**src/rtl/pipe_unpack_pkg.sv**
```systemverilog
// Shared constants and helpers for the pipe word stream blocks.
// Default widths, the clog2 constant function and the slice-order default
// (selected by the PIPE_UNPACK_MSB_FIRST_EN macro) live here.
package pipe_unpack_pkg;

    localparam int PIPE_W_DATA = 32;
    localparam int PIPE_W_OUT  = 8;

`ifdef PIPE_UNPACK_MSB_FIRST_EN
    localparam bit PIPE_SLICE_MSB_FIRST = 1'b1;
`else
    localparam bit PIPE_SLICE_MSB_FIRST = 1'b0;
`endif

    // Ceiling log2 of a positive constant (clog2(1) == 0).
    function automatic int clog2(input int value);
        int result;
        result = 0;
        for (int i = 0; i < 31; i++) begin
            if ((32'sd1 <<< i) < value) begin
                result = i + 1;
            end else begin
                result = result;
            end
        end
        return result;
    endfunction

    // Ceiling log2 but never narrower than one bit, for counter/pointer widths.
    function automatic int clog2_min1(input int value);
        int result;
        result = clog2(value);
        if (result < 1) begin
            result = 1;
        end else begin
            result = result;
        end
        return result;
    endfunction

endpackage

```
**src/rtl/pipe_fifo.sv**
```systemverilog
// Synchronous DEPTH x WIDTH FIFO shared by both sides of the pipe.
// Pointers carry one extra wrap bit so full and empty are distinguishable;
// the head entry is presented combinationally. A push into a full FIFO is
// accepted only when a pop happens on the same edge.
module pipe_fifo
    import pipe_unpack_pkg::*;
#(
    parameter int WIDTH = PIPE_W_DATA + 1,
    parameter int DEPTH = 2
) (
    input  logic             i_clk,
    input  logic             resetn,
    input  logic             push,
    input  logic             pop,
    input  logic [WIDTH-1:0] wr_data,
    output logic             full,
    output logic             empty,
    output logic [WIDTH-1:0] head
);

    localparam int AW = clog2_min1(DEPTH);
    localparam logic [AW:0] PTR_ONE = (AW + 1)'(1);

    logic [AW:0]      wr_ptr_r;
    logic [AW:0]      rd_ptr_r;
    logic [WIDTH-1:0] mem_r [DEPTH];
    logic             push_ok_s;
    logic             pop_ok_s;
    logic             full_s;
    logic             empty_s;

    assign empty_s   = (wr_ptr_r == rd_ptr_r);
    assign full_s    = (wr_ptr_r[AW] != rd_ptr_r[AW]) &&
                       (wr_ptr_r[AW-1:0] == rd_ptr_r[AW-1:0]);
    assign pop_ok_s  = pop && !empty_s;
    assign push_ok_s = push && (!full_s || pop_ok_s);

    assign full  = full_s;
    assign empty = empty_s;
    assign head  = mem_r[rd_ptr_r[AW-1:0]];

    // Advance the read and write pointers on accepted pop/push.
    always_ff @(posedge i_clk or negedge resetn) begin
        if (!resetn) begin
            wr_ptr_r <= {(AW + 1){1'b0}};
            rd_ptr_r <= {(AW + 1){1'b0}};
        end else begin
            if (push_ok_s) begin
                wr_ptr_r <= wr_ptr_r + PTR_ONE;
            end else begin
                wr_ptr_r <= wr_ptr_r;
            end
            if (pop_ok_s) begin
                rd_ptr_r <= rd_ptr_r + PTR_ONE;
            end else begin
                rd_ptr_r <= rd_ptr_r;
            end
        end
    end

    // Storage: write the pushed word at the write pointer; cleared on reset.
    always_ff @(posedge i_clk or negedge resetn) begin
        if (!resetn) begin
            for (int i = 0; i < DEPTH; i++) begin
                mem_r[i] <= {WIDTH{1'b0}};
            end
        end else begin
            if (push_ok_s) begin
                mem_r[wr_ptr_r[AW-1:0]] <= wr_data;
            end else begin
                mem_r[wr_ptr_r[AW-1:0]] <= mem_r[wr_ptr_r[AW-1:0]];
            end
        end
    end

endmodule

```
**src/rtl/pipe_unpack.sv**
```systemverilog
// Receive side of the pipe word stream: buffers W_DATA-wide words and emits
// each as RATIO = W_DATA/W_OUT narrow slices on a valid/ready port.
// Optional macro PIPE_UNPACK_MSB_FIRST_EN: emit the most significant slice
// first instead of the default least significant slice first.
module pipe_unpack
    import pipe_unpack_pkg::*;
#(
    parameter int W_DATA = PIPE_W_DATA,
    parameter int W_OUT  = PIPE_W_OUT,
    parameter int DEPTH  = 2
) (
    input  logic              i_clk,
    input  logic              resetn,
    input  logic              i_valid,
    output logic              o_ready,
    input  logic [W_DATA-1:0] i_data,
    input  logic              i_last,
    output logic              o_valid,
    input  logic              i_ready,
    output logic [W_OUT-1:0]  o_data,
    output logic              o_last,
    output logic              o_busy
);

    localparam int RATIO = W_DATA / W_OUT;
    localparam int CW    = clog2_min1(RATIO);
    localparam int NSLOT = 2 ** CW;
    localparam logic [CW-1:0] LAST_IDX = CW'(RATIO - 1);
    localparam logic [CW-1:0] CNT_ONE  = CW'(1);

    logic              fifo_full_s;
    logic              fifo_empty_s;
    logic [W_DATA:0]   head_s;
    logic [CW-1:0]     cnt_r;
    logic              ready_en_r;
    logic              last_slice_s;
    logic              xfer_s;
    logic              pop_s;
    logic              push_s;
    logic [W_OUT-1:0]  slices_s [NSLOT];

    // Handshake glue: a slice moves only when something is buffered.
    assign last_slice_s = (cnt_r == LAST_IDX);
    assign xfer_s       = !fifo_empty_s && i_ready;
    assign pop_s        = xfer_s && last_slice_s;
    assign o_ready      = ready_en_r && (!fifo_full_s || pop_s);
    assign push_s       = i_valid && o_ready;

    pipe_fifo #(
        .WIDTH (W_DATA + 1),
        .DEPTH (DEPTH)
    ) u_fifo (
        .i_clk   (i_clk),
        .resetn  (resetn),
        .push    (push_s),
        .pop     (pop_s),
        .wr_data ({i_last, i_data}),
        .full    (fifo_full_s),
        .empty   (fifo_empty_s),
        .head    (head_s)
    );

    // Slice table of the head word; unused slots (non power-of-two RATIO) read zero.
    for (genvar k = 0; k < NSLOT; k++) begin : g_slice
        if (k < RATIO) begin : g_used
`ifdef PIPE_UNPACK_MSB_FIRST_EN
            assign slices_s[k] = head_s[W_DATA-1-k*W_OUT -: W_OUT];
`else
            assign slices_s[k] = head_s[k*W_OUT +: W_OUT];
`endif
        end else begin : g_unused
            assign slices_s[k] = {W_OUT{1'b0}};
        end
    end

    // Accept words only from the first clock edge after reset is released.
    always_ff @(posedge i_clk or negedge resetn) begin
        if (!resetn) begin
            ready_en_r <= 1'b0;
        end else begin
            ready_en_r <= 1'b1;
        end
    end

    // Slice counter: advance per transfer, wrap (and pop) after the last slice.
    always_ff @(posedge i_clk or negedge resetn) begin
        if (!resetn) begin
            cnt_r <= {CW{1'b0}};
        end else begin
            if (xfer_s) begin
                if (last_slice_s) begin
                    cnt_r <= {CW{1'b0}};
                end else begin
                    cnt_r <= cnt_r + CNT_ONE;
                end
            end else begin
                cnt_r <= cnt_r;
            end
        end
    end

    // Output mux: present the current slice of the head word while non-empty.
    always_comb begin
        o_valid = 1'b0;
        o_data  = {W_OUT{1'b0}};
        o_last  = 1'b0;
        o_busy  = 1'b0;
        if (!fifo_empty_s) begin
            o_valid = 1'b1;
            o_data  = slices_s[cnt_r];
            o_last  = head_s[W_DATA] && last_slice_s;
            o_busy  = 1'b1;
        end else begin
            o_valid = 1'b0;
            o_data  = {W_OUT{1'b0}};
            o_last  = 1'b0;
            o_busy  = 1'b0;
        end
    end

endmodule

```
**config.mk**
```make
export PLATFORM = ihp-sg13g2
export DESIGN_NAME = pipe_unpack
export DESIGN_NICKNAME = d
export VERILOG_FILES = /design/src/rtl/pipe_unpack_pkg.sv /design/src/rtl/pipe_fifo.sv /design/src/rtl/pipe_unpack.sv
export SDC_FILE = /design/constraint.sdc
export NUM_CORES = 1
export LEC_CHECK = 0
export BUFFER_PORTS_ARGS = -buffer_cell sg13g2_buf_4
export CORE_ASPECT_RATIO = 0.8
export CORE_MARGIN = 18
export CORE_UTILIZATION = 25
export CTS_BUF_LIST = sg13g2_buf_4
export CTS_CLUSTER_DIAMETER = 80
export DETAILED_ROUTE_END_ITERATION = 8
export GPL_TIMING_DRIVEN = 0
export PLACE_DENSITY = 0.39
export SETUP_SLACK_MARGIN = 0.5
export SLEW_MARGIN = 20
export SYNTH_ARGS = -nofsm -noshare
export SYNTH_HDL_FRONTEND = slang
export SYNTH_HIERARCHICAL = 1
export SYNTH_SLANG_ARGS = --single-unit
export TNS_END_PERCENT = 5
```
**constraint.sdc**
```tcl
create_clock -name i_clk -period 1.65 [get_ports i_clk]
set_input_delay 0.165 -clock i_clk [delete_from_list [all_inputs] [get_ports i_clk]]
set_output_delay 0.165 -clock i_clk [all_outputs]
set_load 0.02 [all_outputs]
```
**ihp-sg13g2_excerpts/config.mk**
```make
# From ihp-sg13g2/config.mk (excerpt)
# A value set with ?= is a default, which the design's own settings replace.
export DONT_USE_CELLS += \
sg13g2_lgcp_1 \
sg13g2_sighold \
sg13g2_slgcp_1 \
sg13g2_dfrbp_2
export MIN_ROUTING_LAYER    ?= Metal2
export MAX_ROUTING_LAYER    ?= Metal5
```
**ihp-sg13g2_excerpts/tech.lef**
```lef
# From ihp-sg13g2/lef/sg13g2_tech.lef (excerpt)
LAYER Metal1
  TYPE ROUTING ;
  DIRECTION HORIZONTAL ;
  PITCH 0.42 ;
  WIDTH 0.16 ;
END Metal1
LAYER Metal2
  TYPE ROUTING ;
  DIRECTION VERTICAL ;
  PITCH 0.48 ;
  WIDTH 0.20 ;
END Metal2
LAYER Metal3
  TYPE ROUTING ;
  DIRECTION HORIZONTAL ;
  PITCH 0.42 ;
  WIDTH 0.20 ;
END Metal3
LAYER Metal4
  TYPE ROUTING ;
  DIRECTION VERTICAL ;
  PITCH 0.48 ;
  WIDTH 0.20 ;
END Metal4
LAYER Metal5
  TYPE ROUTING ;
  DIRECTION HORIZONTAL ;
  PITCH 0.42 ;
  WIDTH 0.20 ;
END Metal5
# From ihp-sg13g2/lef/sg13g2_stdcell.lef (excerpt)
SITE CoreSite
  CLASS CORE ;
  SIZE 0.48 BY 3.78 ;
END CoreSite
```
**ihp-sg13g2_excerpts/setRC.tcl**
```tcl
# From ihp-sg13g2/setRC.tcl (excerpt)
# kohm/um and pF/um, for estimates until the routed wires are extracted.
set_layer_rc -layer Metal2 -resistance 2.53519E-03 -capacitance 1.69121E-04
set_layer_rc -layer Metal3 -resistance 1.54329E-03 -capacitance 1.82832E-04
set_layer_rc -layer Metal4 -resistance 6.31424E-04 -capacitance 1.66454E-04
set_layer_rc -layer Metal5 -resistance 6.84051E-04 -capacitance 8.57431E-05
set_wire_rc -signal -resistance 2.07259E-03 -capacitance 1.73072E-04
set_wire_rc -clock -resistance 2.48603E-03 -capacitance 1.44812E-04
```
**ihp-sg13g2_excerpts/cells.lib**
```liberty
/* Parts of the Liberty data used for synthesis and timing (excerpt, values as in the source).
   Cells: for some kinds of gate, the type with the most total area after synthesis (run 1). It also
   covers part of the worst setup path after layout (run 1). Some of that path's arcs have their
   delay table, in full. The other tables are samples, cut to their first index points. Everything
   else is left out. */
/* ihp-sg13g2/lib/sg13g2_stdcell_typ_1p20V_25C.lib */
library (sg13g2_stdcell_typ_1p20V_25C) {
  delay_model : table_lookup;
  capacitive_load_unit (1,pf);
  leakage_power_unit : "1pW";
  time_unit : "1ns";
  voltage_unit : "1V";
  nom_temperature : 25;
  nom_voltage : 1.2;
  operating_conditions (sg13g2_stdcell_typ_1p20V_25C) {
    process : 1;
    temperature : 25;
    voltage : 1.2;
  }
  lu_table_template (TIMING_DELAY_7x7ds1) {
    variable_1 : input_net_transition;
    variable_2 : total_output_net_capacitance;
  }
  power_lut_template (passive_POWER_7x1ds1) {
    variable_1 : input_transition_time;
  }
  cell (sg13g2_a21oi_2) {
    area : 14.5152;
    pin (Y) {
      direction : "output";
      function : "!((A1*A2)+B1)";
      timing () {
        related_pin : "A2";
        timing_sense : negative_unate;
        timing_type : combinational;
        cell_rise (TIMING_DELAY_7x7ds1) {
          index_1 ("0.0186, 0.0966, 0.174, 0.3294, 0.6408, 1.263, 2.5074");
          index_2 ("0.001, 0.0468, 0.078, 0.1296, 0.216, 0.36, 0.6");
          values ( \
            "0.0509954, 0.185723, 0.276053, 0.425305, 0.674506, 1.09062, 1.78287", \
            "0.0785486, 0.218856, 0.309313, 0.458601, 0.708429, 1.12431, 1.81796", \
            "0.0945351, 0.246691, 0.338073, 0.487466, 0.737381, 1.15398, 1.84574", \
            "0.115043, 0.29586, 0.39299, 0.545452, 0.796008, 1.21197, 1.90491", \
            "0.139365, 0.374467, 0.487033, 0.653668, 0.913164, 1.33236, 2.02566", \
            "0.166534, 0.485578, 0.62723, 0.82579, 1.11708, 1.55978, 2.26214", \
            "0.203125, 0.633946, 0.824522, 1.08217, 1.43557, 1.9471, 2.70491" \
          );
        }
      }
    }
    pin (A1) {
      direction : "input";
      capacitance : 0.00581304;
    }
    pin (A2) {
      direction : "input";
      capacitance : 0.00608028;
    }
    pin (B1) {
      direction : "input";
      capacitance : 0.00564011;
    }
  }
  cell (sg13g2_and2_1) {
    area : 9.072;
    cell_leakage_power : 137.61;
    pin (X) {
      direction : "output";
      function : "(A*B)";
    }
    pin (A) {
      direction : "input";
      capacitance : 0.00254256;
    }
    pin (B) {
      direction : "input";
      capacitance : 0.00253612;
    }
  }
  cell (sg13g2_buf_2) {
    area : 9.072;
    pin (X) {
      direction : "output";
      function : "A";
      timing () {
        related_pin : "A";
        timing_sense : positive_unate;
        timing_type : combinational;
        cell_fall (TIMING_DELAY_7x7ds1) {
          index_1 ("0.0186, 0.0966, 0.174, 0.3294, 0.6408, 1.263, 2.5074");
          index_2 ("0.001, 0.0468, 0.078, 0.1296, 0.216, 0.36, 0.6");
          values ( \
            "0.0610477, 0.122568, 0.157706, 0.215185, 0.311077, 0.470558, 0.736255", \
            "0.0973287, 0.160149, 0.195372, 0.252816, 0.348678, 0.508213, 0.773823", \
            "0.121182, 0.185907, 0.221283, 0.278717, 0.374545, 0.533945, 0.799671", \
            "0.154834, 0.224317, 0.259635, 0.317004, 0.4127, 0.572011, 0.837483", \
            "0.200369, 0.278554, 0.314848, 0.371552, 0.466412, 0.625818, 0.890958", \
            "0.25536, 0.348347, 0.386094, 0.442896, 0.537948, 0.696205, 0.961124", \
            "0.323575, 0.436744, 0.478766, 0.539276, 0.635419, 0.794093, 1.05872" \
          );
        }
      }
    }
    pin (A) {
      direction : "input";
      capacitance : 0.00261926;
    }
  }
  cell (sg13g2_buf_8) {
    area : 23.5872;
    cell_leakage_power : 692.69;
    pin (X) {
      direction : "output";
      function : "A";
    }
    pin (A) {
      direction : "input";
      capacitance : 0.00856578;
    }
  }
  cell (sg13g2_dfrbpq_1) {
    area : 48.9888;
    cell_leakage_power : 510.516;
    pin (Q) {
      direction : "output";
      function : "IQ";
    }
    pin (CLK) {
      direction : "input";
      capacitance : 0.00276968;
      internal_power () {
        rise_power (passive_POWER_7x1ds1) {
          index_1 ("0.0186, 0.0966");
          values ( \
            "0.0110468, 0.0106605" \
          );
        }
      }
    }
    pin (D) {
      direction : "input";
      capacitance : 0.00141962;
    }
    pin (RESET_B) {
      direction : "input";
      capacitance : 0.00508666;
    }
    ff (IQ,IQN) {
      clear : "RESET_B'";
      clocked_on : "CLK";
      next_state : "D";
    }
  }
  cell (sg13g2_mux2_1) {
    area : 18.144;
    cell_leakage_power : 246.339;
    pin (X) {
      direction : "output";
      function : "(!S*A0)+(S*A1)";
    }
    pin (A0) {
      direction : "input";
      capacitance : 0.00278055;
    }
    pin (A1) {
      direction : "input";
      capacitance : 0.00288461;
    }
    pin (S) {
      direction : "input";
      capacitance : 0.00505031;
    }
  }
}
```
; Word level (Yosys, flattened, before mapping)
; Cells that the tools add are included.
[totals]
out_inout_bits = 12
in_bits = 37
elab_cells = 51
reg_bits = 73
[op_classes]
muxes = 18
bitwise_logic = 3
n_eq_ne = 4
reduce_logical = 13
addsub = 3
magnitude_cmp = 4
[ops]
columns = operator, n
row1 = 33-bit 2-to-1 mux, 7
row2 = 66-bit bitwise mux, 2
row3 = 66-bit 2-to-1 mux, 1
row4 = 33-bit demux with 1-bit select, 1
row5 = 8-bit 2-to-1 mux, 3
row6 = 8-bit binary-select mux with 2-bit select, 1
row7 = 1-bit logical AND, 9
row8 = 2-bit by 1-bit adder with 2-bit output (second input constant), 3
row9 = 2-bit greater-or-equal comparator (second input constant), 2
row10 = 1-bit NOT with 2-bit output, 2
row11 = 3-bit greater-or-equal comparator (second input constant), 1
row12 = 2-bit NOT with 3-bit output, 1
row13 = 2-bit == test, 1
row14 = 2-bit == test (second input constant), 1
row15 = 1-bit zero test, 2
row16 = 1-bit logical OR, 2
row17 = 2-bit by 1-bit < comparator with 1-bit output (second input constant), 1
row18 = 1-bit 2-to-1 mux, 2
row19 = 2-bit 2-to-1 mux, 1
row20 = 1-bit == test, 1
row21 = 1-bit inequality test, 1

; Depth between registers and ports, before layout
; Gate-level depths: netlist (run 1).
[depth]
depth_word = 9
ltp_mapped = 11
mapped_depth_nobuf = 8

; By module
; Netlist (run 1), hierarchy kept.
[modules_own_cells]
columns = mod, cells_each, area_per_inst_um2, seq_area_each_um2, n_inst
row1 = pipe_fifo, 205, 5682.7, 3429.2, 1
row2 = pipe_unpack, 36, 727.6, 147.0, 1

; Least setup slack after synthesis (run 1)
; No wires, ideal clock.
[synth_timing]
path_type = register to register
from = register u_fifo.wr_ptr_r[1]
to = register u_fifo/mem_r[33] in the netlist's numbering
setup_slack_ns = 0.143
period_less_slack_ns = 1.507
path_buffers = 1
path_stages_with_launch = 10
arrival_ns = 1.386
setup_time_ns = 0.122
required_ns = 1.528
path_cell_list = dfrbpq_1 -> xor2_1 -> nor2_1 -> nor2b_2 -> nand3_1 -> a21oi_1 -> nand2b_1 -> a21oi_2 -> buf_8 -> mux2_1
[synth_between]
elab_chain_cells = 9
word_cells_on_any_way = 14
classes_between = eq/ne: 2 / mux: 1 / reduce/logical: 11
[synth_lines]
columns = item, line_no
row1 = "start, declared", pipe_fifo.sv:24  ; logic [AW:0] wr_ptr_r;
row2 = "start signal, assigned", pipe_fifo.sv:45  ; wr_ptr_r <= {(AW + 1){1'b0}};
row3 = "start signal, assigned", pipe_fifo.sv:49  ; wr_ptr_r <= wr_ptr_r + PTR_ONE;
row4 = "start signal, assigned", pipe_fifo.sv:51  ; wr_ptr_r <= wr_ptr_r;
row5 = 2-bit == test, pipe_fifo.sv:32  ; assign empty_s = (wr_ptr_r == rd_ptr_r);
row6 = via fifo_empty_s, pipe_unpack.sv:32  ; logic fifo_empty_s;
row7 = 1-bit zero test, pipe_unpack.sv:44  ; assign xfer_s = !fifo_empty_s && i_ready;
row8 = 1-bit logical AND, pipe_unpack.sv:44
row9 = 1-bit logical AND, pipe_unpack.sv:45  ; assign pop_s = xfer_s && last_slice_s;
row10 = 1-bit logical OR, pipe_unpack.sv:46  ; assign o_ready = ready_en_r && (!fifo_full_s || pop_s);
row11 = 1-bit logical AND, pipe_unpack.sv:46
row12 = 1-bit logical AND, pipe_unpack.sv:47  ; assign push_s = i_valid && o_ready;
row13 = via push_s, pipe_unpack.sv:39  ; logic push_s;
row14 = 1-bit logical AND, pipe_fifo.sv:36  ; assign push_ok_s = push && (!full_s || pop_ok_s);
row15 = 66-bit 2-to-1 mux, pipe_fifo.sv:68  ; if (push_ok_s) begin
row16 = "end signal, assigned by index", pipe_fifo.sv:65  ; mem_r[i] <= {WIDTH{1'b0}};
row17 = "end signal, assigned by index", pipe_fifo.sv:69  ; mem_r[wr_ptr_r[AW-1:0]] <= wr_data;
row18 = "end signal, assigned by index", pipe_fifo.sv:71  ; mem_r[wr_ptr_r[AW-1:0]] <= mem_r[wr_ptr_r[AW-1:0]];
row19 = "end, declared", pipe_fifo.sv:26  ; logic [WIDTH-1:0] mem_r [DEPTH];
; The timed path passes the listed nets, and every way through them passes these cells.
; A chain may end at the register's enable or synchronous reset.

; Final worst setup path (run 1)
[layout_timing]
from = register u_fifo.rd_ptr_r[0]
to = output port o_ready
[layout_between]
elab_chain_cells = 6
word_cells_on_any_way = 9
classes_between = eq/ne: 2 / reduce/logical: 7
[layout_lines]
columns = item, line_no
row1 = "start, declared", pipe_fifo.sv:25  ; logic [AW:0] rd_ptr_r;
row2 = "start signal, assigned", pipe_fifo.sv:46  ; rd_ptr_r <= {(AW + 1){1'b0}};
row3 = "start signal, assigned", pipe_fifo.sv:54  ; rd_ptr_r <= rd_ptr_r + PTR_ONE;
row4 = "start signal, assigned", pipe_fifo.sv:56  ; rd_ptr_r <= rd_ptr_r;
row5 = 2-bit == test, pipe_fifo.sv:32
row6 = via fifo_empty_s, pipe_unpack.sv:32
row7 = 1-bit zero test, pipe_unpack.sv:44
row8 = 1-bit logical AND, pipe_unpack.sv:44
row9 = 1-bit logical AND, pipe_unpack.sv:45
row10 = 1-bit logical OR, pipe_unpack.sv:46
row11 = 1-bit logical AND, pipe_unpack.sv:46
row12 = "end, declared", pipe_unpack.sv:15  ; output logic o_ready,
; The timed path passes the listed nets, and every way through them passes these cells.

; The excerpt's cells in the synthesized netlist (run 1)
[synth_cells_by_type]
columns = cell, n, area_um2
row1 = dfrbpq_1, 73, 3576.2
row2 = mux2_1, 95, 1723.7
row3 = buf_8, 7, 165.1
row4 = and2_1, 9, 81.6
row5 = a21oi_2, 1, 14.5
row6 = buf_2, 1, 9.1
row7 = types not in the excerpt (20), 55, 840.1
row8 = all cells, 241, 6410.3

; Worst setup path after layout (run 1), arc by arc
; Loads are pin plus wire capacitance. Wire resistance can move a delay away from a plain table lookup.
[layout_launch]
path_type = register to output
launch_clock_arrival_ns = 0.2872
[layout_arcs]
columns = cell, pins, edges, input_wire_delay_ns, input_transition_ns, fanout, load_cap_pF, arc_delay_ns, t_out_ns
row1 = dfrbpq_2, CLK -> Q, rise -> rise, 0.0000, 0.0431, 2, 0.0138, 0.1992, 0.4865
row2 = buf_8, A -> X, rise -> rise, 0.0002, 0.0414, 2, 0.0229, 0.0754, 0.5621
row3 = buf_16, A -> X, rise -> rise, 0.0002, 0.0254, 4, 0.0279, 0.0645, 0.6268
row4 = xor2_1, B -> X, rise -> rise, 0.0004, 0.0210, 2, 0.0100, 0.1277, 0.7549
row5 = nor2_2, B -> Y, rise -> fall, 0.0001, 0.1152, 2, 0.0098, 0.0614, 0.8164
row6 = nor2b_2, A -> Y, fall -> rise, 0.0001, 0.0561, 2, 0.0077, 0.0616, 0.8781
row7 = nand3_1, B -> Y, rise -> fall, 0.0000, 0.0545, 3, 0.0096, 0.1187, 0.9969
row8 = buf_1, A -> X, fall -> fall, 0.0001, 0.1161, 1, 0.0055, 0.1019, 1.0989
row9 = buf_2, A -> X, fall -> fall, 0.0001, 0.0295, 1, 0.0068, 0.0739, 1.1729
row10 = buf_1, A -> X, fall -> fall, 0.0001, 0.0239, 1, 0.0050, 0.0648, 1.2378
row11 = buf_1, A -> X, fall -> fall, 0.0000, 0.0253, 1, 0.0041, 0.0632, 1.3011
row12 = buf_2, A -> X, fall -> fall, 0.0000, 0.0229, 1, 0.0070, 0.0712, 1.3723
row13 = a21oi_2, A2 -> Y, fall -> rise, 0.0001, 0.0240, 1, 0.0102, 0.0801, 1.4524
row14 = buf_8, A -> X, rise -> rise, 0.0001, 0.0670, 1, 0.0225, 0.0878, 1.5403
[layout_path_end]
arrival_ns = 1.5406
required_ns = 1.4850
setup_slack_ns = -0.0556

==> results.tsv, run 1 <==
stage	metric	value	unit
sta	finalClockSkew	0.00767	ns
worst_setup_path	start_kind	flop	
sta	worst_pin_slew	0.249	ns
die	placementRows	37	
yosys	yosys-top-cells-area	dfrbpq_1, mux2_1, mux4_1	
route	drt-initial-drc-count	109	
yosys	synth_cells	241	
placement	placed_area	7320	µm²
route	vias	2155	
sta	setup_viol	2	
yosys	syn-mean-instance-area	26.6	µm²
flow_run	maxCapViolCount	0	
placement	dp_slack	-0.734	ns
status	violations	max-fanout violations, negative setup slack	
die	die_area	38500	µm²
yosys	yosysWarningCount	4	
clock_tree	clkTransAtPathRegs	0.05	ns
route	drc	0	
cells_and_area	fillers	1591	
clock_tree	clkLatencyLatePin	0.29	ns
clock_tree	clock-sinks	73	
power	total_power	8580	µW
route	wl	13200	µm
die	coreArea	25000	µm²
power	p_per_area	1020	nW/µm²
route	dr.pass1.iters	3	
yosys	ys_ff_latch	73	
die	die_w	215	µm
clock_tree	clockBufferDepth	2	
min_path	hold_path.class	input port to flop	
worst_setup_path	critPathRequiredTime	1.48	ns
global_routing	grt_overflow	0	
global_routing	grt_pass1_wl	19300	µm
cells_and_area	nNetsFinal	401	
die	die_y	179	µm
worst_setup_path	cp_max_fo	4	
sta	drv_fanout	1	
route	ant_nets	0	
sta	fmax	0.586	GHz
clock_tree	cts_buffers	17	
die	ioPinCount	49	
sta	relSlewSlack	90.1	%
global_routing	grt_pass1_vias	2530	
global_routing	grt_use_total	4.83	%
sta	finalWorstSetupSlack	-0.0556	ns
placement	io_buffers	48	
yosys	syn_area	6410	µm²
yosys	synth_nets	278	
cells_and_area	drive_gt1_share	31.7	%
worst_setup_path	end_kind	primary output	
route	wl_per_cell	35.7	µm
power	power.leakage	1.10	µW
sta	finalCritPeriodShare	103	%
yosys	yosysTopAreaCellShare	55.8	%
clock_tree	cts_tree	done	
clock_tree	htree_levels	4	
sta	rsz0062_at_grt	true	
clock_tree	hold_buffers	0	
global_routing	grt_max_degree	17	
worst_setup_path	path_class	flop to primary output	
yosys	synth.distinct_cells	26	
sta	report.final.hold_viol_count	0	
power	ir_worst_vdd	9.19	mV
placement	gp_congestion	0.467	
sta	slew_viol_final	0	
sta	period_minus_slack	1.71	ns
yosys	synth_top_cell_by_area	dfrbpq_1	
sta	fin_hold_ws	0.0631	ns
global_routing	antenna_found_initial	0	
route	via_per_inst	5.84	
yosys	ys_seq_area_share	55.8	%
worst_setup_path	worstPathArrival	1.54	ns
cells_and_area	design_area	8410	µm²
cells_and_area	diodes	0	
placement	place_hpwl	9740	µm
status	status	finished with violations	
die	initial_utilization	25.7	%
cells_and_area	syn_to_final_growth	31.2	%
clock_tree	cts_root_buf	buf_4	
die	tap_cells	0	
synth_stat cells:
cell and number:
a21o_1 2, a21oi_1 3, a21oi_2 1, and2_1 9, and3_1 1, buf_1 4
buf_16 1, buf_2 1, buf_4 1, buf_8 7, dfrbpq_1 73, inv_1 4
mux2_1 95, mux2_2 6, mux4_1 8, nand2_1 6, nand2b_1 2, nand3_1 1
nor2_1 3, nor2b_1 2, nor2b_2 1, nor3_1 1, o21ai_1 3, tiehi 1
xnor2_1 3, xor2_1 2
logic make-up (layout without fill, tap and decap cells):
group           after synthesis  in the layout  synth area share, %
mux                         109            109                 33.5
flops                        73             73                 55.8
simple gates                 26             26                 3.54
buf+inv                      18            146                 4.44
compound gates                9              9                 1.47
xor+xnor                      5              5                 1.13
other cells                   1              1                0.113
per-layer routing:
layer   global-route usage (%)  routed length (µm)  up-vias
Metal3                    8.75                6570        2
Metal2                    10.7                6600      966
Metal1                       -                   -     1187
Metal5                       0                   0        -
Metal4                       0                   3        0
path summary, 6_finish.rpt:
check | from | to | slack, ns | cells past startpoint
max in group asynchronous | resetn | u_fifo/mem_r[17]$_DFFE_PN0P_ | 0.67 | 5
max | u_fifo/rd_ptr_r[0]$_DFFE_PN0P_ | o_ready | -0.06 | 13
min reg2reg | u_fifo/wr_ptr_r[1]$_DFFE_PN0P_ | u_fifo/wr_ptr_r[1]$_DFFE_PN0P_ | 0.32 | 2
min in group asynchronous | resetn | u_fifo/wr_ptr_r[1]$_DFFE_PN0P_ | 0.20 | 2
min | i_data[10] | u_fifo/mem_r[10]$_DFFE_PN0P_ | 0.06 | 2
max reg2reg | u_fifo/rd_ptr_r[0]$_DFFE_PN0P_ | u_fifo/mem_r[56]$_DFFE_PN0P_ | 0.03 | 14
worst max-delay path: stages (launching register included):
cell      delay, ns
dfrbpq_2       0.20
buf_8          0.08
buf_16         0.06
xor2_1         0.13
nor2_2         0.06
nor2b_2        0.06
nand3_1        0.12
buf_1          0.10
buf_2          0.07
buf_1          0.06
buf_1          0.06
buf_2          0.07
a21oi_2        0.08
buf_8          0.09
power breakdown:
group	switching, µW	internal (µW)
registers	304	3600
clock network	428	388
logic	1360	2500
flip-flops by register name, summed over array words and instances (netlist names):
| signal | flops |
|---|---|
| cnt_r | 2 |
| ready_en_r | 1 |
| u_fifo/mem_r | 66 |
| u_fifo/rd_ptr_r | 2 |
| u_fifo/wr_ptr_r | 2 |
repair_timing:
| item | in CTS | in global routing |
|---|---|---|
| pin swaps | 1 | 3 |
| endpoints found under the setup margin | 83 | 83 |
| gates resized for setup | 36 | 33 |
| setup buffers | 19 | 11 |
cells in the final DEF (no fill, tap or decap), drive strengths merged:
| cell type | n |
|---|---|
| a21oi | 4 |
| o21ai | 3 |
| and2 | 9 |
| mux4 | 8 |
| nand2 | 6 |
| xor2 | 2 |
| dfrbpq | 73 |
| nor3 | 1 |
| inv | 11 |
| tiehi | 1 |
| nand2b | 2 |
| and3 | 1 |
| nand3 | 1 |
| xnor2 | 3 |
| a21o | 2 |
| buf | 135 |
| nor2 | 3 |
| nor2b | 3 |
| mux2 | 101 |
cell type report:
cell class / instances / area, µm² / share of cell area [%]
inverters: 4 / 29.0 / 0.345
clock buffers: 17 / 247 / 2.93
repair buffers: 104 / 1550 / 18.4
clock inverters: 7 / 38.1 / 0.453
flip-flops and latches: 73 / 3580 / 42.6
tie cells: 1 / 7.26 / 0.0863
plain buffers: 14 / 385 / 4.57
multi-input cells: 149 / 2570 / 30.6
through the flow:
stage               utilization [%]  TNS, ns  instances
finish                         33.7  -0.0806        369
global route                   33.7    -3.51        369
CTS                            31.9   -0.891        358
detailed placement             29.3   -34.07        315
global placement               28.6    -2.86        289
floorplan                         -        0        241
Note: power is estimated with default switching activity, not from simulation.
==> run 2, diff against run 1 <==
- ABC_CLOCK_PERIOD_IN_PS: unset -> 1650
- MAX_ROUTING_LAYER: unset -> Metal4
==> run 2 against run 1 <==
The flow still finishes with violations (max-fanout violations, negative setup slack). Sequential share of layout area did not move. First-iteration DRC count down 11%. Global-route usage increased by 1.9 points. Register-to-register slack hardly changed. Worst setup slack got worse by 0.0017 ns. Via count up 0.42%. Combinational power barely moved. Hold slack improved by 0.00095 ns. Clock skew fell by 0.0041 ns. Wire length rose by 0.14%.
==> results.tsv, run 2 (synthesis results as in run 1) <==
stage	metric	value	unit	change
sta	final.setup.tns	-0.0823	ns	was -0.0806 ns
clock_tree	cts_buffers	17		unchanged
sta	period_minus_slack	1.71	ns	about the same
cells_and_area	fillers	1591		unchanged
placement	gp_congestion	0.575		was 0.467
cells_and_area	mostFrequentLayoutCells	mux2_1, dfrbpq_1, buf_4, buf_1, buf_8		unchanged
flow_run	maxCapViolCount	0		unchanged
die	die_y	179	µm	unchanged
cells_and_area	diodes	0		unchanged
clock_tree	cts_root_buf	buf_4		unchanged
sta	drv_fanout	1		unchanged
worst_setup_path	critPathRequiredTime	1.48	ns	about the same
clock_tree	clockBufferDepth	2		unchanged
global_routing	grt_use_total	6.68	%	was 4.83%
sta	fin_hold_ws	0.0640	ns	was 0.0631 ns
route	vias	2164		was 2,155
die	ioPinCount	49		unchanged
sta	relSlewSlack	90.3	%	was 90.1%
clock_tree	hold_buffers	0		unchanged
sta	finalCritPeriodShare	103	%	about the same
route	drc	0		unchanged
status	violations	max-fanout violations, negative setup slack		unchanged
sta	slew_viol_final	0		unchanged
sta	finalClockSkew	0.00356	ns	was 0.00767 ns
die	initial_utilization	25.7	%	unchanged
cells_and_area	regMostFlops	u_fifo/mem_r		unchanged
cells_and_area	syn_to_final_growth	31.2	%	unchanged
die	die_area	38500	µm²	unchanged
clock_tree	cts_tree	done		unchanged
worst_setup_path	start_kind	flop		unchanged
global_routing	grt_overflow	0		unchanged
sta	fmax	0.586	GHz	about the same
min_path	hold_path.class	input port to flop		unchanged
clock_tree	htree_levels	4		unchanged
route	wl	13200	µm	about the same
cells_and_area	final_common_cell	mux2_1		unchanged
placement	placed_cells	315		unchanged
worst_setup_path	cp_max_fo	4		unchanged
clock_tree	clkTransAtPathRegs	0.04	ns	was 0.05 ns
status	status	finished with violations		unchanged
clock_tree	clkLatencyLatePin	0.29	ns	about the same
placement	place_hpwl	9740	µm	unchanged
global_routing	antenna_found_initial	0		unchanged
route	ant_nets	0		unchanged
global_routing	grt_pass1_wl	19300	µm	unchanged
clock_tree	clock-sinks	73		unchanged
worst_setup_path	regToRegSetupSlack	0.03	ns	about the same
power	power.leakage	1.10	µW	unchanged
cells_and_area	stdcell_count	369		unchanged
route	via_per_inst	5.86		was 5.84
sta	worst_pin_slew	0.243	ns	was 0.249 ns
sta	rsz0062_at_grt	true		unchanged
sta	report.final.hold_viol_count	0		unchanged
global_routing	grt_max_degree	17		unchanged
power	p_per_area	1020	nW/µm²	about the same
cells_and_area	final_core_util	33.7	%	unchanged
cells_and_area	nNetsFinal	401		unchanged
route	drt-initial-drc-count	97		was 109
global_routing	grt_pass1_vias	2543		was 2,530
sta	setup_viol	2		unchanged
cells_and_area	largest_reg_flops	66		unchanged
sta	finalWorstSetupSlack	-0.0573	ns	was -0.0556 ns
power	ir_worst_vdd	9.18	mV	was 9.19 mV
die	tap_cells	0		unchanged
worst_setup_path	end_kind	primary output		unchanged
die	die_w	215	µm	unchanged
die	coreArea	25000	µm²	unchanged
worst_setup_path	worstPathArrival	1.54	ns	about the same
cells_and_area	drive_gt1_share	31.7	%	unchanged
power	total_power	8580	µW	about the same
worst_setup_path	path_class	flop to primary output		unchanged
placement	io_buffers	48		unchanged
route	wl_per_cell	35.7	µm	about the same
die	placementRows	37		unchanged
route	dr.pass1.iters	4		was 3
==> run 2: metrics by stage <==
| step | setup slack (ns) | instance area [µm²] |
|---|---|---|
| global route | -0.186 | 8410 |
| floorplan | 0.209 | 6430 |
| finish | -0.0573 | 8410 |
| detailed placement | -0.734 | 7320 |
| CTS | -0.0841 | 7950 |
| global placement | -0.101 | 7130 |
==> run 2: path summary, 6_finish.rpt <==
path	from	end	cells after the start
max	u_fifo/rd_ptr_r[0]$_DFFE_PN0P_	o_ready	13
min	i_data[11]	u_fifo/mem_r[44]$_DFFE_PN0P_	2
max reg2reg	u_fifo/rd_ptr_r[0]$_DFFE_PN0P_	u_fifo/mem_r[57]$_DFFE_PN0P_	14
min reg2reg	u_fifo/mem_r[12]$_DFFE_PN0P_	u_fifo/mem_r[12]$_DFFE_PN0P_	1
max in group asynchronous	resetn	u_fifo/mem_r[17]$_DFFE_PN0P_	5
min in group asynchronous	resetn	u_fifo/wr_ptr_r[1]$_DFFE_PN0P_	2
==> run 2: power breakdown <==
part | internal, µW | switching [µW]
Clock | 388 | 427
Combinational | 2500 | 1360
Sequential | 3600 | 305
Total | 6490 | 2090
==> run 2: routing by layer <==
layer   vias up  GRT usage (%)  wire (µm)
Metal3        4           8.73       6560
Metal4        0              0         13
Metal5        -              -          0
Metal1     1187              -          -
Metal2      973           10.7       6620
==> run 2: cell type report <==
| class | count | area [µm²] | share of cell area (%) |
|---|---|---|---|
| Buffer | 14 | 385 | 4.57 |
| Clock buffer | 17 | 247 | 2.93 |
| Clock inverter | 7 | 38.1 | 0.453 |
| Inverter | 4 | 29.0 | 0.345 |
| Multi-Input combinational cell | 149 | 2570 | 30.6 |
| Sequential cell | 73 | 3580 | 42.6 |
| Tie cell | 1 | 7.26 | 0.0863 |
| Timing Repair Buffer | 104 | 1550 | 18.4 |
==> run 2: worst max-delay path, cell delays in order (launching register included) <==
cell	delay, ns
dfrbpq_2	0.20
buf_8	0.08
buf_16	0.06
xor2_1	0.13
nor2_2	0.06
nor2b_2	0.06
nand3_1	0.12
buf_1	0.10
buf_2	0.07
buf_1	0.06
buf_1	0.06
buf_2	0.07
a21oi_2	0.08
buf_8	0.09
==> run 2: timing repair <==
action / 4_1_cts / 5_1_grt
gates resized for setup: 36 / 33
pin swaps: 1 / 3
endpoints found under the setup margin: 83 / 83
setup buffers: 19 / 11
==> run 3, diff against run 2 <==
- HOLD_SLACK_MARGIN: unset -> 0.15
==> run 3 against run 2 <==
The flow still finishes with violations (max-fanout violations, negative setup slack). Non-clock buffer count is 35 higher. Clock skew is 0.00058 ns higher. Clock power hardly changed. Die area stayed put. First-iteration DRC count stayed put. Combinational power is 1% lower. Global-route usage is 0.057 points higher. Final cell count is 9.5% higher. Hold slack better by 0.14 ns. Flip-flop and latch count stayed put. Register-to-register slack worse by 0.02 ns.
==> results.tsv, run 3 (synthesis results as in run 1) <==
stage	metric	value	unit	change
clock_tree	htree_levels	4		unchanged
sta	period_minus_slack	1.73	ns	was 1.71 ns
placement	placed_cells	315		unchanged
die	die_w	215	µm	unchanged
cells_and_area	final_common_cell	mux2_1		unchanged
cells_and_area	drive_gt1_share	29.2	%	was 31.7%
global_routing	grt_pass1_wl	19600	µm	was 19,300 µm
worst_setup_path	cpMostUsedCell	buf_1		unchanged
route	wl_per_cell	32.9	µm	was 35.7 µm
global_routing	grt_overflow	0		unchanged
clock_tree	clock-sinks	73		unchanged
worst_setup_path	cp_num_buf_inv	8		unchanged
worst_setup_path	crit_family	buffers and inverters		unchanged
route	dr.pass1.iters	4		unchanged
worst_setup_path	cp_slowest_cell	dfrbpq_2		unchanged
worst_setup_path	end_kind	primary output		unchanged
route	drc	0		unchanged
status	status	finished with violations		unchanged
sta	slew_viol_final	0		unchanged
cells_and_area	nNetsFinal	436		was 401
sta	finalCritPeriodShare	105	%	was 103%
clock_tree	cts_tree	done		unchanged
sta	final.setup.tns	-0.131	ns	was -0.0823 ns
global_routing	antenna_found_initial	0		unchanged
cells_and_area	syn_to_final_growth	38.6	%	was 31.2%
sta	worst_pin_slew	0.246	ns	was 0.243 ns
sta	rsz0062_at_grt	true		unchanged
die	tap_cells	0		unchanged
cells_and_area	design_area	8890	µm²	was 8410 µm²
worst_setup_path	cpPeakStageDelay	0.20	ns	about the same
worst_setup_path	start_kind	flop		unchanged
placement	placed_area	7320	µm²	unchanged
clock_tree	cts_buffers	17		unchanged
global_routing	grt_pass1_vias	2667		was 2,543
placement	gp_congestion	0.575		unchanged
status	violations	max-fanout violations, negative setup slack		unchanged
sta	drv_fanout	1		unchanged
power	ir_worst_vdd	8.99	mV	was 9.18 mV
clock_tree	clockBufferDepth	2		unchanged
clock_tree	clkLatencyLatePin	0.29	ns	about the same
worst_setup_path	path_class	flop to primary output		unchanged
cells_and_area	fillers	1556		was 1,591
sta	relSlewSlack	90.2	%	was 90.3%
sta	fmax	0.578	GHz	was 0.586 GHz
cells_and_area	largest_reg_flops	66		unchanged
route	ant_nets	0		unchanged
global_routing	grt_use_total	6.74	%	was 6.68%
clock_tree	cts_root_buf	buf_4		unchanged
worst_setup_path	worstPathCellList	buf_8 > buf_16 > xor2_1 > nor2_2 > nor2b_2 > nand3_1 > buf_1 > buf_2 > buf_1 > buf_1 > buf_2 > a21oi_2 > buf_8		unchanged
die	die_area	38500	µm²	unchanged
worst_setup_path	critPathRequiredTime	1.48	ns	about the same
power	total_power	8530	µW	was 8580 µW
die	coreArea	25000	µm²	unchanged
global_routing	grt_max_degree	17		unchanged
route	drt-initial-drc-count	97		unchanged
placement	place_hpwl	9740	µm	unchanged
die	initial_utilization	25.7	%	unchanged
route	via_per_inst	5.67		was 5.86
die	ioPinCount	49		unchanged
flow_run	maxCapViolCount	0		unchanged
min_path	hold_path.class	input port to asynchronous set/reset pin		was input port to flop
cells_and_area	stdcell_count	404		was 369
sta	setup_viol	4		was 2
sta	finalWorstSetupSlack	-0.0802	ns	was -0.0573 ns
die	placementRows	37		unchanged
worst_setup_path	cp_max_fo	4		unchanged
cells_and_area	regMostFlops	u_fifo/mem_r		unchanged
sta	report.final.hold_viol_count	0		unchanged
cells_and_area	diodes	0		unchanged
die	die_y	179	µm	unchanged
clock_tree	clkTransAtPathRegs	0.04	ns	about the same
route	vias	2291		was 2,164
power	power.leakage	1.08	µW	was 1.10 µW
worst_setup_path	worstPathArrival	1.57	ns	was 1.54 ns
placement	io_buffers	48		unchanged
power	p_per_area	960	nW/µm²	was 1020 nW/µm²
sta	finalClockSkew	0.00415	ns	was 0.00356 ns
cells_and_area	mostFrequentLayoutCells	mux2_1, dfrbpq_1, buf_4, buf_1, dlygate4sd3_1		was mux2_1, dfrbpq_1, buf_4, buf_1, buf_8
route	wl	13300	µm	was 13,200 µm
run 3: cell types whose count changed in the layout (fill, tap and decap cells not counted):
cell,delta
buf_8,+1
buf_4,+1
buf_16,-3
dlygate4sd3_1,+34
buf_2,+2
run 3: through the flow:
stage,hold slack (ns),worst slack [ns],utilization [%]
2_1_floorplan,0.262,0.209,-
3_3_place_gp,0.308,-0.101,28.6
3_5_place_dp,0.309,-0.734,29.3
4_1_cts,0.196,-0.0841,34.1
5_1_grt,0.196,-0.209,35.6
6_report,0.209,-0.0802,35.6
run 3: cell type report:
class / count / area [µm²] / share of cell area, %
timing repair buffer: 139 / 2060 / 23.1
clock buffer: 17 / 247 / 2.78
sequential: 73 / 3580 / 40.3
multi-input combinational: 149 / 2570 / 29.0
tie: 1 / 7.26 / 0.0817
clock inverter: 7 / 38.1 / 0.429
inverter: 4 / 29.0 / 0.327
buffer: 14 / 354 / 3.98
run 3: final timing paths:
kind                                                 from                        endpoint  slack, ns  cells after the start
min reg2reg                u_fifo/wr_ptr_r[1]$_DFFE_PN0P_  u_fifo/wr_ptr_r[1]$_DFFE_PN0P_       0.32                      2
min                                                resetn  u_fifo/wr_ptr_r[1]$_DFFE_PN0P_       0.21                      2
min in group i_clk                                i_ready  u_fifo/rd_ptr_r[0]$_DFFE_PN0P_       0.25                      5
max reg2reg                u_fifo/rd_ptr_r[0]$_DFFE_PN0P_    u_fifo/mem_r[57]$_DFFE_PN0P_       0.01                     14
max in group asynchronous                          resetn    u_fifo/mem_r[17]$_DFFE_PN0P_       0.66                      5
max                        u_fifo/rd_ptr_r[0]$_DFFE_PN0P_                         o_ready      -0.08                     13
run 3: repair_timing:
action | 4_1_cts | 5_1_grt
pin swaps | 1 | 3
setup buffers | 19 | 12
hold buffers | 34 | 0
gates resized for setup | 36 | 30
endpoints found under the setup margin | 83 | 83
hold endpoints to repair | 68 | 0
run 3: metal layers:
| metal | track usage [%] | routed length, µm |
|---|---|---|
| Metal2 | 10.9 | 6690 |
| Metal3 | 8.75 | 6580 |
| Metal4 | 0 | 18 |
| Metal5 | - | 0 |
run 3: worst register-to-register path: stages, from the launching register on:
cell	delay, ns
dfrbpq_2	0.20
buf_8	0.08
buf_16	0.06
xor2_1	0.13
nor2_2	0.06
nor2b_2	0.06
nand3_1	0.13
buf_1	0.11
a21oi_2	0.08
nand2b_1	0.08
a21oi_2	0.11
buf_2	0.12
buf_8	0.08
buf_16	0.08
mux2_1	0.15
run 3: power by group:
part	switching, µW	internal (µW)
Clock	427	388
Combinational	1350	2450
Sequential	305	3600
Total	2080	6450
